--- config.mk ---
export PLATFORM = ihp-sg13g2
export DESIGN_NAME = fifo_wr_ctrl_flat
export DESIGN_NICKNAME = d
export VERILOG_FILES = /design/src/rtl/fifo_wr_ctrl_if.sv /design/src/rtl/fifo_wr_ctrl.sv /design/src/flat_wrapper.sv
export SDC_FILE = /design/constraint.sdc
export NUM_CORES = 1
export LEC_CHECK = 0
export ABC_AREA = 1
export BUFFER_PORTS_ARGS = -buffer_cell sg13g2_buf_2
export CORE_MARGIN = 24
export CORE_UTILIZATION = 30
export CTS_CLUSTER_SIZE = 7
export DETAILED_ROUTE_END_ITERATION = 6
export HOLD_SLACK_MARGIN = 0.15
export PLACE_DENSITY = 0.49
export SKIP_CTS_REPAIR_TIMING = 1
export SLEW_MARGIN = 20
export SYNTH_ARGS = -nofsm -noshare
export SYNTH_HDL_FRONTEND = slang
export SYNTH_SLANG_ARGS = --single-unit
export TNS_END_PERCENT = 20
--- constraint.sdc ---
create_clock -name w_clk -period 1.3 [get_ports w_clk]
set_input_delay 0.13 -clock w_clk [delete_from_list [all_inputs] [get_ports w_clk]]
set_output_delay 0.13 -clock w_clk [all_outputs]
set_load 0.005 [all_outputs]
--- src/rtl/fifo_wr_ctrl_if.sv ---
// Write-side bus of the async FIFO write controller: client handshake,
// memory write port, cross-domain pointers and status flags.
interface fifo_wr_ctrl_if #(
    parameter int unsigned ADDR_W = 3
);
    logic              w_inc;
    logic [ADDR_W:0]   rd_gptr_async;
    logic [ADDR_W:0]   af_thresh;
    logic              ovf_clr;
    logic              w_en;
    logic [ADDR_W-1:0] w_addr;
    logic [ADDR_W:0]   w_gptr;
    logic              full;
    logic              almost_full;
    logic [ADDR_W:0]   w_count;
    logic              overflow;

    // Client / environment side
    modport master (
        output w_inc, rd_gptr_async, af_thresh, ovf_clr,
        input  w_en, w_addr, w_gptr, full, almost_full, w_count, overflow
    );

    // Controller side
    modport slave (
        input  w_inc, rd_gptr_async, af_thresh, ovf_clr,
        output w_en, w_addr, w_gptr, full, almost_full, w_count, overflow
    );
endinterface

--- src/rtl/fifo_wr_ctrl.sv ---
// Write-domain controller of the async FIFO: binary/gray write pointer,
// read-pointer synchroniser, full / almost-full / fill-level and sticky overflow.
module fifo_wr_ctrl #(
    parameter int unsigned ADDR_W      = 3,
    parameter int unsigned SYNC_STAGES = 2
) (
    input  logic           w_clk,
    input  logic           w_rstn,
    fifo_wr_ctrl_if.slave  bus
);
    localparam int unsigned PTR_W = ADDR_W + 1;

    logic [PTR_W-1:0] sync_q [SYNC_STAGES];
    logic [PTR_W-1:0] rq;
    logic [PTR_W-1:0] rbin;
    logic [PTR_W-1:0] wbin;
    logic [PTR_W-1:0] wbin_n;
    logic [PTR_W-1:0] wgray_n;
    logic [PTR_W-1:0] count_n;
    logic [PTR_W-1:0] full_match;
    logic [PTR_W-1:0] w_gptr_q;
    logic [PTR_W-1:0] w_count_q;
    logic             full_q;
    logic             almost_full_q;
    logic             overflow_q;
    logic             w_en_c;

    // Read-pointer synchroniser chain; first flop samples the async input directly
    always_ff @(posedge w_clk or negedge w_rstn) begin
        if (!w_rstn) begin
            for (int unsigned i = 0; i < SYNC_STAGES; i++) begin
                sync_q[i] <= '0;
            end
        end else begin
            sync_q[0] <= bus.rd_gptr_async;
            for (int unsigned i = 1; i < SYNC_STAGES; i++) begin
                sync_q[i] <= sync_q[i-1];
            end
        end
    end

    assign rq = sync_q[SYNC_STAGES-1];

    // Gray-to-binary of the synchronised read pointer (XOR prefix from the MSB)
    always_comb begin
        rbin = '0;
        for (int unsigned i = 0; i < PTR_W; i++) begin
            rbin[i] = ^(rq >> i);
        end
    end

    // Next pointer, next gray, next fill level; full when the gray pointers differ in the top two bits only
    always_comb begin
        w_en_c     = bus.w_inc & ~full_q;
        wbin_n     = wbin + PTR_W'(w_en_c);
        wgray_n    = (wbin_n >> 1) ^ wbin_n;
        count_n    = wbin_n - rbin;
        full_match = {~rq[ADDR_W:ADDR_W-1], rq[ADDR_W-2:0]};
    end

    // Pointer and status registers
    always_ff @(posedge w_clk or negedge w_rstn) begin
        if (!w_rstn) begin
            wbin          <= '0;
            w_gptr_q      <= '0;
            full_q        <= 1'b0;
            w_count_q     <= '0;
            almost_full_q <= 1'b0;
        end else begin
            wbin          <= wbin_n;
            w_gptr_q      <= wgray_n;
            full_q        <= (wgray_n == full_match);
            w_count_q     <= count_n;
            almost_full_q <= (count_n >= bus.af_thresh);
        end
    end

    // Sticky overflow; a new overflow wins over a simultaneous clear
    always_ff @(posedge w_clk or negedge w_rstn) begin
        if (!w_rstn) begin
            overflow_q <= 1'b0;
        end else if (bus.w_inc & full_q) begin
            overflow_q <= 1'b1;
        end else if (bus.ovf_clr) begin
            overflow_q <= 1'b0;
        end
    end

    assign bus.w_en        = w_en_c;
    assign bus.w_addr      = wbin[ADDR_W-1:0];
    assign bus.w_gptr      = w_gptr_q;
    assign bus.full        = full_q;
    assign bus.almost_full = almost_full_q;
    assign bus.w_count     = w_count_q;
    assign bus.overflow    = overflow_q;
endmodule

--- src/flat_wrapper.sv ---
// flat-port wrapper written by rule: the top's interface ports become plain ports
module fifo_wr_ctrl_flat 
#(
    parameter int unsigned ADDR_W      = 3,
    parameter int unsigned SYNC_STAGES = 2
)
  (w_clk, w_rstn, bus_w_inc, bus_rd_gptr_async, bus_af_thresh, bus_ovf_clr, bus_w_en, bus_w_addr, bus_w_gptr, bus_full, bus_almost_full, bus_w_count, bus_overflow);
  fifo_wr_ctrl_if #(.ADDR_W(ADDR_W)) bus_i ();
  input  logic w_clk;
  input  logic w_rstn;
  input wire logic [$bits(bus_i.w_inc)-1:0] bus_w_inc;
  input wire logic [$bits(bus_i.rd_gptr_async)-1:0] bus_rd_gptr_async;
  input wire logic [$bits(bus_i.af_thresh)-1:0] bus_af_thresh;
  input wire logic [$bits(bus_i.ovf_clr)-1:0] bus_ovf_clr;
  output wire logic [$bits(bus_i.w_en)-1:0] bus_w_en;
  output wire logic [$bits(bus_i.w_addr)-1:0] bus_w_addr;
  output wire logic [$bits(bus_i.w_gptr)-1:0] bus_w_gptr;
  output wire logic [$bits(bus_i.full)-1:0] bus_full;
  output wire logic [$bits(bus_i.almost_full)-1:0] bus_almost_full;
  output wire logic [$bits(bus_i.w_count)-1:0] bus_w_count;
  output wire logic [$bits(bus_i.overflow)-1:0] bus_overflow;
  assign bus_i.w_inc = bus_w_inc;
  assign bus_i.rd_gptr_async = bus_rd_gptr_async;
  assign bus_i.af_thresh = bus_af_thresh;
  assign bus_i.ovf_clr = bus_ovf_clr;
  assign bus_w_en = bus_i.w_en;
  assign bus_w_addr = bus_i.w_addr;
  assign bus_w_gptr = bus_i.w_gptr;
  assign bus_full = bus_i.full;
  assign bus_almost_full = bus_i.almost_full;
  assign bus_w_count = bus_i.w_count;
  assign bus_overflow = bus_i.overflow;
  fifo_wr_ctrl #(.ADDR_W(ADDR_W), .SYNC_STAGES(SYNC_STAGES)) u_core (.w_clk(w_clk), .w_rstn(w_rstn), .bus(bus_i));
endmodule
# Word level (Yosys, flattened, before mapping)
# Index checks and enable logic that the tools add are counted.
# Widths: inputs -> output; s select.
[word_totals] latch_bits=0 memories=0 rom_bits=0 ff_bits=23 input_bits=12 out_inout_bits=15 ram_bits=0
[classes] add_sub_neg=2 shifts=0 div=0 bitwise_logic=5 n_mux=2 n_eq_ne=1 n_reduce_logical=5 order_cmp=1 n_mul=0
[op_table] operator="$reduce_xor 4->1" count=4
[op_table] operator="$add 4x1->4" count=1
[op_table] operator="$eq 4x4->1" count=1
[op_table] operator="$ge 4x4->1" count=1
[op_table] operator="$sub 4x4->4" count=1
[op_table] operator="$xor 3x4->4" count=1
[op_table] operator="$and 1x1->1" count=2
[op_table] operator="$mux 1" count=2
[op_table] operator="$not 2->2" count=1
[op_table] operator="$reduce_bool 2->1" count=1
[op_table] operator="$not 1->1" count=1

# Depth between registers and ports, before layout
# Gate-level depths: netlist of run 1.
[logic_depth] depth_word=5 mapped_depth=14 depth_no_buf=14

# Worst setup path before layout of run 1
# No wires, ideal clock.
[synth_path] path_type="register to register" start="register u_core.sync_q (netlist bit u_core.rq[2])" end="register u_core.almost_full_q, in the netlist u_core.bus.almost_full" path_slack_ns=0.149 arrival_ns=1.029 synth_period_minus_slack_ns=1.151 required_time_ns=1.178 path_stages_with_launch=15 setup_time_ns=0.122 path_cell_list="dfrbpq_1 inv_1 nand2_1 nand2_2 nand2_2 nand2_2 nand2_1 nand3_1 nand2_2 nand2_2 nand2_2 nand2_2 xnor2_1 nor2_1 a21oi_1"
[synth_via] elab_chain_cells=3 elab_cells_between_ends=5 classes_between="1 x add/sub; 1 x order compare; 3 x reduce/logical"
[synth_rtl] item="start: declaration" line="fifo_wr_ctrl.sv:13" rtl="logic [PTR_W-1:0] sync_q [SYNC_STAGES];"
[synth_rtl] item="start signal: indexed assignment" line="fifo_wr_ctrl.sv:37" rtl="sync_q[i] <= sync_q[i-1];"
[synth_rtl] item="$reduce_xor 4->1" line="fifo_wr_ctrl.sv:48" rtl="rbin[i] = ^(rq >> i);"
[synth_rtl] item="$sub 4x4->4 (*)" line="fifo_wr_ctrl.sv:57" rtl="count_n = wbin_n - rbin;"
[synth_rtl] item="named net u_core.count_n[3]" line="fifo_wr_ctrl.sv:19" rtl="logic [PTR_W-1:0] count_n;"
[synth_rtl] item="$ge 4x4->1 (*)" line="fifo_wr_ctrl.sv:74" rtl="almost_full_q <= (count_n >= bus.af_thresh);"
[synth_rtl] item="end signal: assignment" line="fifo_wr_ctrl.sv:74"
[synth_rtl] item="end: declaration" line="fifo_wr_ctrl.sv:24" rtl="logic almost_full_q;"
# Mark *: on every way through the listed nets, which the timed path passes. The rest lies on a longest branch.
# A chain may end at the register's enable or synchronous reset.

# Worst setup path in the final report of run 1
# Same ends and word-level chain as after synthesis.

==> results of run 1 <==
## power by group through the flow
stage / Sequential (W) / Combinational, W / Clock (W)
finish: 0.00128 / 0.000877 / 0.000288
global route: 0.00130 / 0.00101 / 0.000330
CTS: 0.00128 / 0.000824 / 0.000305
detailed placement: 0.00129 / 0.000816 / 0
global placement: 0.00128 / 0.000817 / 0
floorplan: 0.00129 / 0.000497 / 0
## area by class of cell
class                           count  area, um2  area share
Clock buffer                        5      72.58     0.03086
Clock inverter                      2      10.89    0.004630
Inverter                           16      94.35     0.04012
Multi-Input combinational cell     62      626.0      0.2662
Sequential cell                    22       1083      0.4606
Timing Repair Buffer               49      464.5      0.1975
## per-layer routing
metal | share of wire | global-route usage | vias up
Metal1 | - | - | 439
Metal2 | 0.52 | 0.06357 | 298
Metal3 | 0.47 | 0.05086 | 6
Metal4 | 0.010 | 0 | 0
Metal5 | 0 | 0 | -
## state kept, by name (all words and copies together), names as in the netlist
name                    count
u_core.bus.overflow         1
u_core.wbin                 3
u_core.bus.w_gptr           4
u_core.rq                   4
u_core.bus.w_count          4
u_core.bus.almost_full      1
u_core.sync_q               4
u_core.bus.full             1
## logic make-up (layout without fill, tap and decap cells)
group	after synthesis	count (layout)
and+or+nand+nor	47	47
buffers and inverters	16	72
AOI/OAI and AO/OA	3	3
DFF	22	22
xor gates and xnor gates	12	12
## per-stage QoR
| stage | worst slack (ps) | hold WS [ps] | total power, W |
|---|---|---|---|
| floorplan | 148.8 | 162.2 | 0.001783 |
| global placement | 36.67 | 184.0 | 0.002099 |
| CTS | 1.610 | 12.52 | 0.002406 |
| finish | 72.05 | 159.3 | 0.002440 |
| global route | -53.95 | 158.4 | 0.002635 |
| detailed placement | 14.44 | 184.5 | 0.002103 |
## how the worst min path moves through the flow
stage | slack [ps] | endpoint | startpoint | cells after the start
floorplan | 160 | u_core.sync_q[4] | bus_rd_gptr_async[0] | 0
global placement | 180 | u_core.rq[2] | u_core.sync_q[6] | 0
detailed placement | 180 | u_core.rq[1] | u_core.sync_q[5] | 0
CTS | 10 | u_core.sync_q[4] | bus_rd_gptr_async[0] | 1
global route | 160 | u_core.bus.almost_full | bus_af_thresh[3] | 4
finish | 160 | u_core.bus.almost_full | bus_af_thresh[3] | 4
## layout by cell type (no fill, tap or decap), types with 2 or more instances in the layout
cell type	n
buf_2	30
dfrbpq_1	19
inv_1	16
nand2_1	15
nand3_1	13
buf_1	13
nand2_2	12
xnor2_1	10
dlygate4sd3_1	6
buf_4	5
nand2b_1	3
dfrbpq_2	3
xor2_1	2
o21ai_1	2
## critical path, cell delays in order (launching register included)
cell      delay [ps]
dfrbpq_2         200
inv_1             40
nand2_2           40
nand3_1          140
nand2_2           80
nand2_2           50
nand3_1           50
buf_1             80
nand2_2           60
nand2_2           40
nand2_2           70
nand2_2           50
xnor2_1          100
nor2_1            50
a21oi_1           60
==> summary.md, run 1 <==
| Metric | Value |
|---|---|
| Crit Path Class | reg2reg |
| Max Clock Skew | 4.255 ps |
| Post-synthesis simple-gate area fraction | 0.2315 |
| N_taps | 0 |
| R2r startpoint | u_core.rq[2] |
| Final slew viol count | 0 |
| Largest family of logic cells by synthesized area | simple AND/OR/NAND/NOR gates |
| Fin cells | 156 |
| Routed wl Metal4 | 32 um |
| Core box area | 5516 um2 |
| Max VDD drop | 24.04 mV |
| Fin util | 0.4263 |
| R2R cell count | 14 |
| Vias in the first global route | 797 |
| Die height | 125.2 um |
| Unique cell type count in the Yosys netlist | 16 |
| Seq/Total Area, Yosys | 0.6030 |
| Register share of total power | 0.523 |
| Diodes inserted | 0 |
| Final GP Congestion | 0.5035 |
| XOR/XNOR share of the synthesized area | 0.09746 |
| Root Buffer | buf_4 |
| Psw | 0.0006433 W |
| Antenna viol nets, final | 0 |
| Yosys reg bits | 22 |
| Fmax | 814.4 MHz |
| FF-to-FF End | u_core.bus.almost_full |
| Metal2 wire length | 1611 um |
| Synth top cells by count | dfrbpq_1 (22), nand2_1 (18), inv_1 (14), nand3_1 (13), xnor2_1 (10) |
| Vias per inst | 4.763 |
| Fin area | 2351 um2 |
| Sw frac | 0.2636 |
| RSZ-0062 raised after global routing | yes |
| Wire length per cell | 19.71 um |
| Final Hold Viols | 0 |
| Synthesized instance count | 100 |
| CP Max Fanout | 4 |
| Ports | 27 |
| Reg2Reg Setup Slack | 70 ps |
| Synthesized cell area | 1787 um2 |
| Setup crit end kind | flip-flop |
| Max-cap viol count | 0 |
| Placed Area | 2090 um2 |
| CTS Buffer Depth | 2 |
| Post-synthesis compound-gate area fraction | 0.01523 |
| Fin crit share | 0.9446 |
| Initial Utilization | 0.3240 |
| Final min period | 1228 ps |
| HPWL after DPL | 2471 um |
| Worst-margin pin slew | 230.6 ps |
| Setup TNS | 0 ps |
| Post-synth top area share | 0.6030 |
| Antenna violations before repair | 0 |
| Placed Cells | 135 |
| All-Layer GR Usage | 0.02831 |
| PD cells | 1038 nW/um2 |
| P_int | 0.001797 W |
| DRC | 0 |
| Synth-to-Final Area Change | 31.57% |
| CTS H-tree depth | 2 |
| Total Die Area | 15670 um2 |
| Combinational Power Share | 0.359 |
| Layout cell share with drive strength beyond 1 | 0.3397 |
| Cell Rows | 19 |
| Drt pass-1 iters | 4 |
| Synth area leader | dfrbpq_1 |
| Worst setup path endpoint | u_core.bus.almost_full |
| Port bufs | 26 |
| CTS tree | done |
| Routed wire length | 3075 um |
| Die width | 125.2 um |
| Overflow after GRT | 0 |
| Synth warn | 1 |
| Largest net degree at the start of global routing | 9 |
| Synth Net Count | 112 |
| Synth Flop Type | dfrbpq_1 |
| Initial DRC count | 25 |
| # setup viols final | 0 |
| Worst min-delay path category | in2reg |
| First-pass GRT wire length | 4744 um |
| Max-fanout violation count | 0 |
| Wire length on Metal3 | 1431 um |
| Pleak | 208.9 nW |
| Via Count | 743 |
| Outcome | finished clean |
| CTS clk-pin slew, worst paths | 40 ps |
| Top-count cell post-synth | dfrbpq_1 |
| Syn Area/Cell | 17.87 um2 |
| Fillers | 351 |
| Crit path launch | u_core.rq[2] |
| CTS sink count | 22 |
| Worst path required time | 1370 ps |
| CP arrival | 1290 ps |
| Num CTS Buffers | 5 |
| Nets | 168 |
| Worst slew margin | 0.9081 |
| Skew-Pair Late Insertion Delay | 190 ps |
| Clock power frac | 0.118 |
| Area contributors post-synth | dfrbpq_1 (60%), xnor2_1 (8.1%), nand2_1 (7.3%), nand3_1 (6.6%), nand2_2 (5.5%) |
| Critical Path Source Type | flip-flop |
| Multiplexer area fraction after synthesis | 0 |
Note: power is estimated with default switching activity, not from simulation.
==> run 2, diff against run 1 <==
- CORE_ASPECT_RATIO: default -> 1.1
- GPL_TIMING_DRIVEN: default -> 0
==> summary.md, run 2 (synthesized netlist as in run 1, its figures left out) <==
| Metric | Value |
|---|---|
| Via Count | 739 (was 743) |
| RSZ-0062 raised after global routing | yes (unchanged) |
| Antenna viol nets, final | 0 (unchanged) |
| Diodes inserted | 0 (unchanged) |
| Max-fanout violation count | 0 (unchanged) |
| Final slew viol count | 0 (unchanged) |
| Placed Area | 2052 um2 (was 2090 um2) |
| Outcome | finished clean (unchanged) |
| Multi-input logic area | 622.3 um2 (was 626.0 um2) |
| CTS clk-pin slew, worst paths | 50 ps (was 40 ps) |
| Routed wl Metal4 | 15 um (was 32 um) |
| Overflow after GRT | 0 (unchanged) |
| Routed wire length | 3139 um (was 3075 um) |
| Core box area | 5552 um2 (was 5516 um2) |
| Final min period | 1239 ps (was 1228 ps) |
| Pleak | 213.3 nW (was 208.9 nW) |
| N_taps | 0 (unchanged) |
| Largest net degree at the start of global routing | 9 (unchanged) |
| Final Hold Viols | 0 (unchanged) |
| Worst path required time | 1370 ps (about the same) |
| CP Max Fanout | 5 (was 4) |
| Antenna violations before repair | 0 (unchanged) |
| Fin area | 2342 um2 (was 2351 um2) |
| Max-cap viol count | 0 (unchanged) |
| Metal2 wire length | 1804 um (was 1611 um) |
| Ports | 27 (unchanged) |
| CP arrival | 1310 ps (was 1290 ps) |
| Initial Utilization | 0.3219 (was 0.3240) |
| Cell Rows | 20 (was 19) |
| Drt pass-1 iters | 4 (unchanged) |
| Placed Cells | 130 (was 135) |
| Wire length on Metal3 | 1319 um (was 1431 um) |
| First-pass GRT wire length | 4644 um (was 4744 um) |
| Layout cell share with drive strength beyond 1 | 0.3141 (was 0.3397) |
| Total Die Area | 15680 um2 (was 15670 um2) |
| # setup viols final | 0 (unchanged) |
| Vias per inst | 4.737 (was 4.763) |
| Worst-margin pin slew | 222.0 ps (was 230.6 ps) |
| Root Buffer | buf_4 (unchanged) |
| Worst slew margin | 0.9115 (was 0.9081) |
| Most frequent cells in the layout | buf_2 (28), dfrbpq_1 (20), inv_1 (16), nand2_1 (16), buf_1 (15) (was buf_2 (30), dfrbpq_1 (19), inv_1 (16)) |
| Synth-to-Final Area Change | 31.07% (was 31.57%) |
| HPWL after DPL | 2419 um (was 2471 um) |
| Final GP Congestion | 0.4782 (was 0.5035) |
| Fillers | 345 (was 351) |
| CTS H-tree depth | 2 (unchanged) |
| CTS tree | done (unchanged) |
| Initial DRC count | 29 (was 25) |
| Reg area | 1081 um2 (was 1083 um2) |
| Fin crit share | 0.9531 (was 0.9446) |
| Critical Path Source Type | flip-flop (unchanged) |
| CTS Buffer Depth | 2 (unchanged) |
| Crit Path Class | reg2reg (unchanged) |
| Max VDD drop | 10.09 mV (was 24.04 mV) |
| CTS sink count | 22 (unchanged) |
| Skew-Pair Late Insertion Delay | 190 ps (about the same) |
| Port bufs | 26 (unchanged) |
| Most common cell after layout, fill and taps aside | buf_2 (unchanged) |
| All-Layer GR Usage | 0.02819 (was 0.02831) |
| Max Clock Skew | 6.291 ps (was 4.255 ps) |
| PD cells | 1047 nW/um2 (was 1038 nW/um2) |
| Die width | 121.6 um (was 125.2 um) |
| Wire length per cell | 20.12 um (was 19.71 um) |
| Fmax | 807.1 MHz (was 814.4 MHz) |
| DRC | 0 (unchanged) |
| Uppermost layer routed | Metal4 (unchanged) |
| Vias in the first global route | 763 (was 797) |
| Setup crit end kind | flip-flop (unchanged) |
| Worst min-delay path category | in2reg (unchanged) |
| Num CTS Buffers | 5 (unchanged) |
| Fin cells | 156 (unchanged) |
| Die height | 129.0 um (was 125.2 um) |
| Nets | 168 (unchanged) |
-- run 2: cell count changes in the layout (fill, tap and decap cells not counted) --
cell / previous run / this run
buf_1: 13 / 15
buf_2: 30 / 28
dfrbpq_1: 19 / 20
dfrbpq_2: 3 / 2
nand2_1: 15 / 16
nand2_2: 12 / 11
-- run 2: worst max-delay path, stage by stage (launching register included) --
cell      delay, ps
dfrbpq_2        200
nor2_2          100
nand3_1         140
nand2_2          80
xnor2_1         140
nand2_2          90
nand2_2          40
nand2_2          80
nand2_2          50
xnor2_1         100
nor2_1           50
a21oi_1          60
-- run 2: power by group --
part	switching, W	internal [W]
sequential	0.0000606	0.00121
combinational	0.000448	0.000437
clock	0.000147	0.000146
-- run 2: final cells by class --
class                      count  area share
multi-input combinational     62      0.2657
inverter                      16     0.04028
sequential                    22      0.4617
clock inverter                 2    0.004648
clock buffer                   5     0.03098
timing repair buffer          49      0.1967
-- run 2: path summary, 6_finish.rpt --
kind	from	to	slack [ps]	depth (start not counted)
worst min-delay path	bus_af_thresh[3]	u_core.bus.almost_full	160	4
max in group asynchronous	w_rstn	u_core.bus.w_gptr[0]	750	3
min in group asynchronous	w_rstn	u_core.wbin[0]	260	2
worst max register to register	u_core.bus.full	u_core.bus.almost_full	60	11
worst min register to register	u_core.sync_q[5]	u_core.rq[1]	190	0
worst max-delay path	u_core.bus.full	u_core.bus.almost_full	60	11
-- run 2: stage by stage --
stage / total power (W) / TNS [ps] / hold WS, ps / utilization / setup slack [ps]
floorplan: 0.001783 / 0 / 162.2 / - / 148.8
global placement: 0.002062 / -74.49 / 183.8 / 0.3644 / -44.83
detailed placement: 0.002067 / -42.97 / 184.2 / 0.3696 / -39.63
finish: 0.002452 / 0 / 155.4 / 0.4219 / 61.01
CTS: 0.002367 / -35.26 / 17.04 / 0.3846 / -35.26
global route: 0.002619 / -103.2 / 176.8 / 0.4219 / -70.04
-- run 2: metal layers --
| layer | up-vias | GRT usage |
|---|---|---|
| Metal3 | 4 | 0.04664 |
| Metal5 | - | 0 |
| Metal2 | 296 | 0.06856 |
| Metal1 | 439 | - |
| Metal4 | 0 | 0 |
